`src/rtl/mem_pkg.sv`:
```
// Shared types and constants for the MEM-stage memory access controller.
`timescale 1ns/1ps
package mem_pkg;

  typedef enum logic [1:0] {
    IDLE = 2'd0,
    BUSY = 2'd1,
    DONE = 2'd2
  } state_t;

  localparam int MEM_ADDR_W = 8;
  localparam int MEM_DATA_W = 8;

  // Load result reported when an access is abandoned by the timeout.
  localparam logic [7:0] TIMEOUT_DATA = 8'hFF;

endpackage

```
`src/rtl/sync_2ff.sv`:
```
// Parameterised-width two-flop synchroniser for asynchronous inputs.
`timescale 1ns/1ps
module sync_2ff #(
  parameter int W = 8
) (
  input  logic         clk,
  input  logic         rst,
  input  logic [W-1:0] d,
  output logic [W-1:0] q
);

  logic [W-1:0] meta;

  always_ff @(posedge clk or negedge rst) begin
    if (!rst) begin
      meta <= '0;
      q    <= '0;
    end else begin
      meta <= d;
      q    <= meta;
    end
  end

endmodule

```
`src/rtl/mem_access_stage.sv`:
```
// MEM-stage controller: req/ack data-memory access, pipeline stall, I/O ports.
// Optional access timeout is built when MEM_TIMEOUT_EN is defined.
`timescale 1ns/1ps
module mem_access_stage
  import mem_pkg::*;
#(
  parameter int ADDR_W         = MEM_ADDR_W,
  parameter int DATA_W         = MEM_DATA_W,
  parameter int TIMEOUT_CYCLES = 16
) (
  input  logic              clk,
  input  logic              rst,
  input  logic              valid,
  input  logic              MemRead,
  input  logic              MemWrite,
  input  logic              IO_Write,
  input  logic [ADDR_W-1:0] ALU_res,
  input  logic [DATA_W-1:0] Rd2,
  input  logic [DATA_W-1:0] IP,
  output logic              mem_req,
  output logic              mem_we,
  output logic [ADDR_W-1:0] mem_addr,
  output logic [DATA_W-1:0] mem_wdata,
  input  logic              mem_ack,
  input  logic [DATA_W-1:0] mem_rdata,
  output logic [DATA_W-1:0] data_B,
  output logic [DATA_W-1:0] IP_sync,
  output logic [DATA_W-1:0] OUT_port,
  output logic              stall,
  output logic              mem_err
);

  if (TIMEOUT_CYCLES < 2) begin : g_timeout_range
    $error("TIMEOUT_CYCLES must be at least 2");
  end

  state_t state;
  logic   access;

  // A simultaneous read and write request is treated as a write.
  assign access = valid & (MemRead | MemWrite);
  // Stall is forced low while reset is held so the pipeline is not frozen.
  assign stall  = rst & (((state == IDLE) & access) | (state == BUSY));

`ifdef MEM_TIMEOUT_EN
  localparam int               CNT_W    = $clog2(TIMEOUT_CYCLES);
  localparam logic [CNT_W-1:0] CNT_LAST = CNT_W'(TIMEOUT_CYCLES - 1);

  logic [CNT_W-1:0] busy_cnt;
  logic             timed_out;

  assign timed_out = (busy_cnt == CNT_LAST);
`else
  assign mem_err = 1'b0;
`endif

  // NOTE: all state and registered outputs use non-blocking assignments so every
  // flop samples pre-edge values; blocking here would create order-dependent logic.
  always_ff @(posedge clk or negedge rst) begin
    if (!rst) begin
      state     <= IDLE;
      mem_req   <= 1'b0;
      mem_we    <= 1'b0;
      mem_addr  <= '0;
      mem_wdata <= '0;
      data_B    <= '0;
      OUT_port  <= '0;
`ifdef MEM_TIMEOUT_EN
      busy_cnt  <= '0;
      mem_err   <= 1'b0;
`endif
    end else begin
`ifdef MEM_TIMEOUT_EN
      mem_err <= 1'b0;
`endif
      case (state)
        IDLE: begin
          if (access) begin
            mem_req   <= 1'b1;
            mem_we    <= MemWrite;
            mem_addr  <= ALU_res;
            mem_wdata <= Rd2;
            state     <= BUSY;
`ifdef MEM_TIMEOUT_EN
            busy_cnt  <= '0;
`endif
          end
        end
        BUSY: begin
          // An ack on the final timeout cycle still completes normally.
          if (mem_ack) begin
            mem_req <= 1'b0;
            if (!mem_we) data_B <= mem_rdata;
            state   <= DONE;
          end
`ifdef MEM_TIMEOUT_EN
          else if (timed_out) begin
            mem_req <= 1'b0;
            if (!mem_we) data_B <= DATA_W'(TIMEOUT_DATA);
            mem_err <= 1'b1;
            state   <= DONE;
          end else begin
            busy_cnt <= busy_cnt + 1'b1;
          end
`endif
        end
        DONE:    state <= IDLE;
        default: state <= IDLE;
      endcase

      // Gating on stall makes the port write happen once per instruction.
      if (valid & IO_Write & ~stall) OUT_port <= Rd2;
    end
  end

  sync_2ff #(.W(DATA_W)) u_ip_sync (
    .clk (clk),
    .rst (rst),
    .d   (IP),
    .q   (IP_sync)
  );

endmodule

```
`config.mk`:
```
export PLATFORM = ihp-sg13g2
export DESIGN_NAME = mem_access_stage
export DESIGN_NICKNAME = d
export VERILOG_FILES = /design/src/rtl/mem_pkg.sv /design/src/rtl/sync_2ff.sv /design/src/rtl/mem_access_stage.sv
export SDC_FILE = /design/constraint.sdc
export NUM_CORES = 1
export LEC_CHECK = 0
export BUFFER_PORTS_ARGS = -buffer_cell sg13g2_buf_2
export CAP_MARGIN = 20
export CORE_UTILIZATION = 51
export DETAILED_ROUTE_END_ITERATION = 10
export GPL_TIMING_DRIVEN = 0
export PLACE_DENSITY = 0.84
export SYNTH_ARGS = -nofsm -noshare
export SYNTH_HDL_FRONTEND = slang
export SYNTH_SLANG_ARGS = --single-unit
```
`constraint.sdc`:
```
create_clock -name clk -period 2.55 [get_ports clk]
set_clock_uncertainty 0.05 [all_clocks]
set_input_delay 0.255 -clock clk [delete_from_list [all_inputs] [get_ports clk]]
set_output_delay 0.255 -clock clk [all_outputs]
set_load 0.01 [all_outputs]
```
==> out/metrics.cfg, run 1 <==
[clocking]
clock_latency_ps=230
hold_buffers=0
cts_setup_buffers=0
cts_inserted_buffers=9
cts_resized=0
clock_sinks=52
root_buffer=buf_4
path_clk_slew_ps=50
htreeDepth=3
cts_buffer_depth=2
cts_tree=built

[floorplanning]
chipHeight_um=116
die_w_um=116
core_area_um2=6400
initial_core_util_pct=52.4
taps=0
die_area_um2=13500
io_pins=83
rows=21

[finish]
fill_cells=285
fin_nets=246
layout-drive-gt1-share_pct=45.5
diodes=0
synthToLayoutAreaGrowth_pct=28.8
finish.utilization_pct=67.5

[routing]
final_antenna_net_count=0
vias=1159
first_pass_iters=4
routed_via_density=5.55
wl_um=6370
drt_iter0_drc=16
drc=0
wl_per_cell_um=30.5

[sta]
period_share_pct=55.5
finalSetupViolCount=0
setup_tns_ps=0
tightest_slew_ps=254
fin_crit_ps=1410
fmax_ghz=0.707
drv_fanout=0
whs_ps=58.7
max-slew-margin-rel_pct=89.9
slew_violations=0
hold_viol=0
rsz0062_at_grt=false
worst_slack_ps=1140

[critical_path]
reg2reg_depth=6
worst_setup_path_end_kind=flop
setup.worst_path.class=flop to flop
r2r_slack_ps=1140
worst-path-max-fanout=8
crit_required_ps=2610
startpoint_type=flop
arrival_ps=1480
crit_path_end=mem_wdata[3]$_DFFE_PN0P_
rr_endpoint=mem_wdata[3]$_DFFE_PN0P_
crit-reg2reg-launch=state[0]$_DFFE_PN0P_
critPathLaunch=state[0]$_DFFE_PN0P_

[synth]
ys_seq_area_share_pct=76.0
synth_ff_type=dfrbpq_1
synth_seq_cells=52
syn_nets=143
synth.avg_cell_area_um2=32.2
yosysMostFrequentCell=dfrbpq_1
synth_area_um2=3350
synth_area_leaders=dfrbpq_1, mux2_1, buf_8
syn_inst=104
ys_types=17
yosys_warnings=1
synthTopCellsByCount=dfrbpq_1, mux2_1
yosysTopAreaCell=dfrbpq_1
synth_top_area_share_pct=76.0

[power]
ir_drop_v=0.00343
power_mw=2.12
powerDensity_nw_per_um2=492
power.leakage_nw=163

[grt]
grt.total_usage_pct=6.57
grt_max_degree=9
antenna_found_initial=0
grt_pass1_wl_um=9440
grt_pass1_vias=1259
globalRoute.totalOverflow=0

[status]
status=finished, final reports clean

[run]
max_cap_violations=0

[min_path]
hold_path_class=input port to flop

[place]
pre_cts_ws_ps=933
portBuffers=81
place_congestion=0.567
place_hpwl_um=5250

metrics by stage:
step                      area [um2]  std cells
after floorplan                 3350        104
after global placement          4090        185
after detailed placement        4170        196
after CTS                       4320        209
after global routing            4320        209
final                           4320        209
power breakdown:
part	total (mW)	internal [mW]	switching (mW)
combinational	0.392	0.232	0.161
sequential	1.43	1.36	0.0714
clock	0.301	0.135	0.166
total	2.12	1.73	0.398
kinds of logic after synthesis:
kind of cell / count (synthesis) / share of synthesized area (%)
flops: 52 / 76.0
mux: 33 / 17.9
simple gates: 8 / 2.54
buf+inv: 6 / 2.22
compound gates: 4 / 1.19
other cells: 1 / 0.216
worst max-delay path, cell delays in order (launching register included):
cell      delay, ps
dfrbpq_1        210
nor3_2          140
buf_8           110
buf_1           220
buf_8           150
buf_1           200
mux2_1          210
per-layer routing:
| layer | vias up | GRT usage (%) | share of wire, % | routed length, um |
|---|---|---|---|---|
| Metal1 | 610 | - | - | - |
| Metal2 | 541 | 18.8 | 59 | 3750 |
| Metal3 | 8 | 8.84 | 40 | 2570 |
| Metal4 | 0 | 0 | 0.72 | 46 |
| Metal5 | - | 0 | 0 | 0 |
registers in the layout, summed over array words and instances (netlist names):
signal and flops:
mem_addr 8, mem_wdata 8, u_ip_sync.q 8, u_ip_sync.meta 8
mem_we 1, data_B 8, OUT_port 8, mem_req 1
state 2
cells in the final DEF (no fill, tap or decap), drive strengths merged:
cell,n
nor3,3
o21ai,2
inv,6
or2,1
a21o,1
buf,105
mux2,33
nor2,1
a21oi,1
tielo,1
and2,1
dfrbpq,52
nand2b,1
nand3b,1
cell type report:
cell class / count / area (um2) / share of cell area, %
plain buffers: 4 / 63.5 / 1.47
clock buffers: 9 / 131 / 3.02
clock inverters: 4 / 21.8 / 0.504
inverters: 2 / 10.9 / 0.252
multi-input cells: 45 / 724 / 16.8
flip-flops and latches: 52 / 2550 / 59.0
tie cells: 1 / 7.26 / 0.168
repair buffers: 92 / 815 / 18.9
how the worst min path moves through the flow:
stage          cells past startpoint                   startpoint                     endpoint
2_1_floorplan                      0  u_ip_sync.meta[0]$_DFF_PN0_     u_ip_sync.q[0]$_DFF_PN0_
3_3_place_gp                       0  u_ip_sync.meta[5]$_DFF_PN0_     u_ip_sync.q[5]$_DFF_PN0_
3_5_place_dp                       0  u_ip_sync.meta[6]$_DFF_PN0_     u_ip_sync.q[6]$_DFF_PN0_
4_1_cts                            1                        IP[5]  u_ip_sync.meta[5]$_DFF_PN0_
5_1_grt                            1                        IP[6]  u_ip_sync.meta[6]$_DFF_PN0_
6_report                           1                        IP[5]  u_ip_sync.meta[5]$_DFF_PN0_
No activity file was read; power rests on OpenSTA's default activity.
==> run 2: changes to the inputs <==
--- a/config.mk
+++ b/config.mk
@@ -5,12 +5,14 @@
 export SDC_FILE = /design/constraint.sdc
 export NUM_CORES = 1
 export LEC_CHECK = 0
+export ABC_AREA = 1
 export BUFFER_PORTS_ARGS = -buffer_cell sg13g2_buf_2
 export CAP_MARGIN = 20
-export CORE_UTILIZATION = 51
+export CORE_ASPECT_RATIO = 0.5
+export CORE_UTILIZATION = 44
 export DETAILED_ROUTE_END_ITERATION = 10
 export GPL_TIMING_DRIVEN = 0
-export PLACE_DENSITY = 0.84
+export PLACE_DENSITY = 0.75
 export SYNTH_ARGS = -nofsm -noshare
 export SYNTH_HDL_FRONTEND = slang
 export SYNTH_SLANG_ARGS = --single-unit
==> constraint.sdc (replaced) <==
create_clock -name clk -period 1.2 [get_ports clk]
set_clock_uncertainty 0.05 [all_clocks]
set_input_delay 0.12 -clock clk [delete_from_list [all_inputs] [get_ports clk]]
set_output_delay 0.12 -clock clk [all_outputs]
set_load 0.01 [all_outputs]
==> run 2 against run 1 <==
Effect of this change:
- via count increased by 25%
- non-clock buffer count increased by 16
- critical path depth increased by 1
- clock-buffer cell count unchanged
- largest cell class unchanged
- hold slack got worse by 40 ps
- design area increased by 9.2%
- synthesized area increased by 6.0%
- global-route usage decreased by 0.49 points
- clock power increased by 110%
- sequential share of layout area decreased by 5.0 points
- combinational power increased by 110%
==> out/metrics.cfg, run 2 <==
[status]
status=finished, final reports clean

[sta]
finalSetupViolCount=0
rsz0062_at_grt=false
fmax_ghz=0.883
slew_violations=0
drv_fanout=0
period_share_pct=94.4
max-slew-margin-rel_pct=90.8
hold_viol=0
fin_crit_ps=1130
setup_tns_ps=0
tightest_slew_ps=231

[finish]
multi_input_area_um2=728
final_cell_mix=buf_2, dfrbpq_1, nand2_1
fill_cells=390
fin_nets=332
synthToLayoutAreaGrowth_pct=32.8
stdcell_count=295
layout_commonest_cell=buf_2
regArea_um2=2550
layout-drive-gt1-share_pct=35.3
diodes=0

[floorplanning]
initial_core_util_pct=46.4
chipHeight_um=98.5
io_pins=83
die_w_um=162
rows=16
taps=0
core_area_um2=7660
die_area_um2=16000

[clocking]
cts_tree=built
clock_sinks=52
htreeDepth=3
cts_inserted_buffers=9
clock_latency_ps=220
cts_setup_buffers=0
cts_buffer_depth=2
root_buffer=buf_4
path_clk_slew_ps=50

[routing]
first_pass_iters=4
drc=0
vias=1452
routed_via_density=4.92
final_antenna_net_count=0
wl_um=6790
drt_iter0_drc=46
wl_per_cell_um=23.0

[synth]
synth_seq_cells=52
synth.avg_cell_area_um2=20.2
synth_top_area_share_pct=71.7
yosysMostFrequentCell=dfrbpq_1
syn_inst=176
synth_ff_type=dfrbpq_1
synthTopCellsByCount=dfrbpq_1, nand2_1, inv_1
ys_seq_area_share_pct=71.7
yosys_warnings=1
yosysTopAreaCell=dfrbpq_1
synth_area_leaders=dfrbpq_1, nand2_1, o21ai_1
ys_types=14
synth_area_um2=3550
syn_nets=215

[grt]
metal3_usage_pct=8.34
antenna_found_initial=0
use_metal4_pct=0
globalRoute.totalOverflow=0
grt_pass1_vias=1578
grt.total_usage_pct=6.08
grt_max_degree=9
grt_pass1_wl_um=10600
grt.busiest_layer=Metal2
grt_util_metal2_pct=17.3

[critical_path]
setup.worst_path.class=input port to flop
startpoint_type=input port
worst-path-max-fanout=8
worst_setup_path_end_kind=flop
crit_required_ps=1240
arrival_ps=1170

[run]
max_cap_violations=0

[min_path]
hold_path_class=input port to flop

[power]
ir_drop_v=0.0209
power.leakage_nw=215
powerDensity_nw_per_um2=938

[place]
dp.cells=273
place_hpwl_um=5470
place_congestion=0.506
portBuffers=81

==> run 2: final cells by class <==
cell class | count | area share [%]
buffer | 6 | 2.27
clock buffer | 9 | 2.77
clock inverter | 4 | 0.461
inverter | 30 | 3.46
multi-input combinational | 87 | 15.4
sequential | 52 | 54.0
tie | 1 | 0.154
timing repair buffer | 106 | 21.5
==> run 2: through the flow <==
step	power [mW]	area, um2	util, %	setup slack [ps]	hold WS, ps
after floorplan	3.34	3550	-	398	102
after global placement	3.76	4290	55.9	-248	135
after detailed placement	3.81	4400	57.5	-159	134
after CTS	4.46	4710	61.4	48.9	3.41
after global routing	4.63	4720	61.6	1.54	1.29
final	4.43	4720	61.6	67.4	18.4
==> run 2: cells by family (layout without fill, tap and decap cells) <==
logic type	after synthesis	in the layout	synth area share (%)
other	1	1	0.204
AO/OA/AOI/OAI	27	27	6.89
buffers and inverters	36	155	7.61
flip-flops	52	52	71.7
AND/OR/NAND/NOR	60	60	13.6
==> run 2: timing repair <==
action | 4_1_cts | 5_1_grt
endpoints found under the setup margin | 9 | 8
hold buffers | 9 | 0
hold endpoints to repair | 9 | 0
pin swaps | 0 | 1
gates resized for setup | 3 | 2
==> run 2: critical path: stages <==
cell	delay (ps)
dlygate4sd3_1	350
buf_2	80
nor2b_2	120
nand2b_2	140
buf_8	110
buf_1	140
o21ai_1	110
==> run 2: path summary, 6_finish.rpt <==
check,from,endpoint,slack (ps),cells after the start
min,mem_rdata[5],data_B[5]$_DFFE_PN0P_,20,3
max,mem_ack,data_B[7]$_DFFE_PN0P_,70,7
min reg2reg,u_ip_sync.meta[7]$_DFF_PN0_,u_ip_sync.q[7]$_DFF_PN0_,150,0
min in group asynchronous,rst,OUT_port[7]$_DFFE_PN0P_,200,2
max reg2reg,state[1]$_DFFE_PN0P_,mem_wdata[3]$_DFFE_PN0P_,90,9
max in group asynchronous,rst,u_ip_sync.q[0]$_DFF_PN0_,400,4
==> run 2: routing by layer <==
| layer | share of wire [%] | wire (um) | vias to the layer above |
|---|---|---|---|
| Metal5 | 0 | 0 | - |
| Metal4 | 0.93 | 63 | 0 |
| Metal3 | 36 | 2470 | 10 |
| Metal2 | 63 | 4260 | 623 |
| Metal1 | - | - | 819 |
==> run 2: report_power, final <==
group	total (mW)	switching, mW	internal [mW]
Clock	0.637	0.350	0.287
Combinational	0.812	0.408	0.404
Sequential	2.98	0.122	2.85
==> run 3: changes to the inputs <==
--- a/config.mk
+++ b/config.mk
@@ -13,6 +13,7 @@
 export DETAILED_ROUTE_END_ITERATION = 10
 export GPL_TIMING_DRIVEN = 0
 export PLACE_DENSITY = 0.75
+export SETUP_SLACK_MARGIN = 0.5
 export SYNTH_ARGS = -nofsm -noshare
 export SYNTH_HDL_FRONTEND = slang
 export SYNTH_SLANG_ARGS = --single-unit
==> run 3 against run 2 <==
Effect of this change:
- non-clock buffer count increased by 43
- register-to-register slack better by 90 ps
- sequential cell count is the same
- total power up 15%
- combinational power is 70% higher
- maximum frequency rose by 11%
- sequential power increased by 2%
- critical endpoint is now mem_wdata[3]$_DFFE_PN0P_
- largest power group unchanged
- highest routed layer is now Metal5
==> out/metrics.cfg, run 3 (synthesis gave the netlist of run 2 again) <==
[run]
max_cap_violations=0

[power]
power.leakage_nw=185
power_mw=5.09
ir_drop_v=0.0167
powerDensity_nw_per_um2=892

[min_path]
hold_path_class=input port to flop
worstHoldStart=Rd2[1]

[floorplanning]
chipHeight_um=98.5
taps=0
rows=16
io_pins=83
initial_core_util_pct=46.4
die_area_um2=16000
die_w_um=162
core_area_um2=7660

[clocking]
path_clk_slew_ps=50
cts_buffer_depth=2
root_buffer=buf_4
clock_sinks=52
cts_tree=built
cts_inserted_buffers=9
clock_latency_ps=230
htreeDepth=3

[place]
place_hpwl_um=5510
post_dp_cell_area_um2=4470
place_congestion=0.493
portBuffers=81

[finish]
diodes=0
fin_area_um2=5710
multi_input_area_um2=775
layout_commonest_cell=buf_2
fin_nets=375
layout-drive-gt1-share_pct=42.9
fill_cells=289
regArea_um2=2580
final_cell_mix=buf_2, dfrbpq_1, buf_1
synthToLayoutAreaGrowth_pct=60.6

[grt]
grt_max_degree=9
globalRoute.totalOverflow=0
grt_pass1_vias=1699
grt.total_usage_pct=7.03
antenna_found_initial=0
grt_pass1_wl_um=12200

[critical_path]
arrival_ps=1070
worst_setup_path_end_kind=flop
critPathLaunch=state[1]$_DFFE_PN0P_
setup.worst_path.class=flop to flop
crit_required_ps=1250
crit-reg2reg-launch=state[1]$_DFFE_PN0P_
startpoint_type=flop
worst-path-max-fanout=8

[sta]
max-slew-margin-rel_pct=90.7
fin_crit_ps=1020
setup_tns_ps=0
fmax_ghz=0.981
period_share_pct=85.0
rsz0062_at_grt=true
slew_violations=0
drv_fanout=0
finalSetupViolCount=0
tightest_slew_ps=234
hold_viol=0

[routing]
wl_um=9140
drt_iter0_drc=101
wl_per_cell_um=27.0
final_antenna_net_count=0
routed_via_density=5.30
drc=0
vias=1791
first_pass_iters=4

[status]
status=finished, final reports clean

-- run 3: cell types whose count changed in the layout (fill, tap and decap cells not counted), sizes merged --
| cell | change |
|---|---|
| buf | +30 |
| dlygate4sd3 | +13 |
-- run 3: area by class of cell --
cell class	count	area share (%)
tie	1	0.127
buffer	6	3.34
sequential	52	45.2
clock inverter	4	0.382
timing repair buffer	149	32.2
clock buffer	9	2.29
multi-input combinational	87	13.6
inverter	30	2.89
-- run 3: layer usage --
metal	wire length (um)	share of wire [%]	up-vias	track usage (%)
Metal3	3210	35	57	9.13
Metal4	477	5.2	2	0
Metal5	4	0.044	-	0
Metal2	5450	60	830	20.7
Metal1	-	-	902	-
-- run 3: path summary, 6_finish.rpt --
path / to / slack [ps] / depth (start not counted)
setup / recovery: mem_wdata[3]$_DFFE_PN0P_ / 180 / 8
hold / removal: OUT_port[1]$_DFFE_PN0P_ / 20 / 3
setup reg to reg: mem_wdata[3]$_DFFE_PN0P_ / 180 / 8
hold reg to reg: u_ip_sync.q[7]$_DFF_PN0_ / 150 / 0
max in group asynchronous: mem_wdata[0]$_DFFE_PN0P_ / 540 / 4
min in group asynchronous: u_ip_sync.q[4]$_DFF_PN0_ / 120 / 2
-- run 3: stage by stage --
stage / instances / utilization, % / setup slack (ps) / hold WS (ps)
6_report: 338 / 74.5 / 181 / 16.0
3_5_place_dp: 273 / 58.3 / -231 / 135
3_3_place_gp: 257 / 56.8 / -262 / 134
2_1_floorplan: 176 / - / 401 / 102
4_1_cts: 314 / 68.0 / 223 / 0.379
5_1_grt: 338 / 74.5 / 124 / 4.14
-- run 3: report_power, final --
group	switching, mW	total, mW	internal, mW
Clock	0.375	0.661	0.287
Sequential	0.160	3.05	2.89
Combinational	0.556	1.38	0.820
-- run 3: timing repair --
action / CTS / global route
hold buffers: 15 / 7
pin swaps: 4 / 6
endpoints found under the hold margin: 15 / 7
setup buffers: 13 / 17
resized for setup: 38 / 35
endpoints found under the setup margin: 61 / 76
-- run 3: critical path: stages (launching register included) --
cell and delay (ps):
dfrbpq_2 190, nor2_2 60, nand2_2 60, or2_1 130, buf_8 90, buf_16 80
buf_16 70, buf_16 70, o21ai_1 90
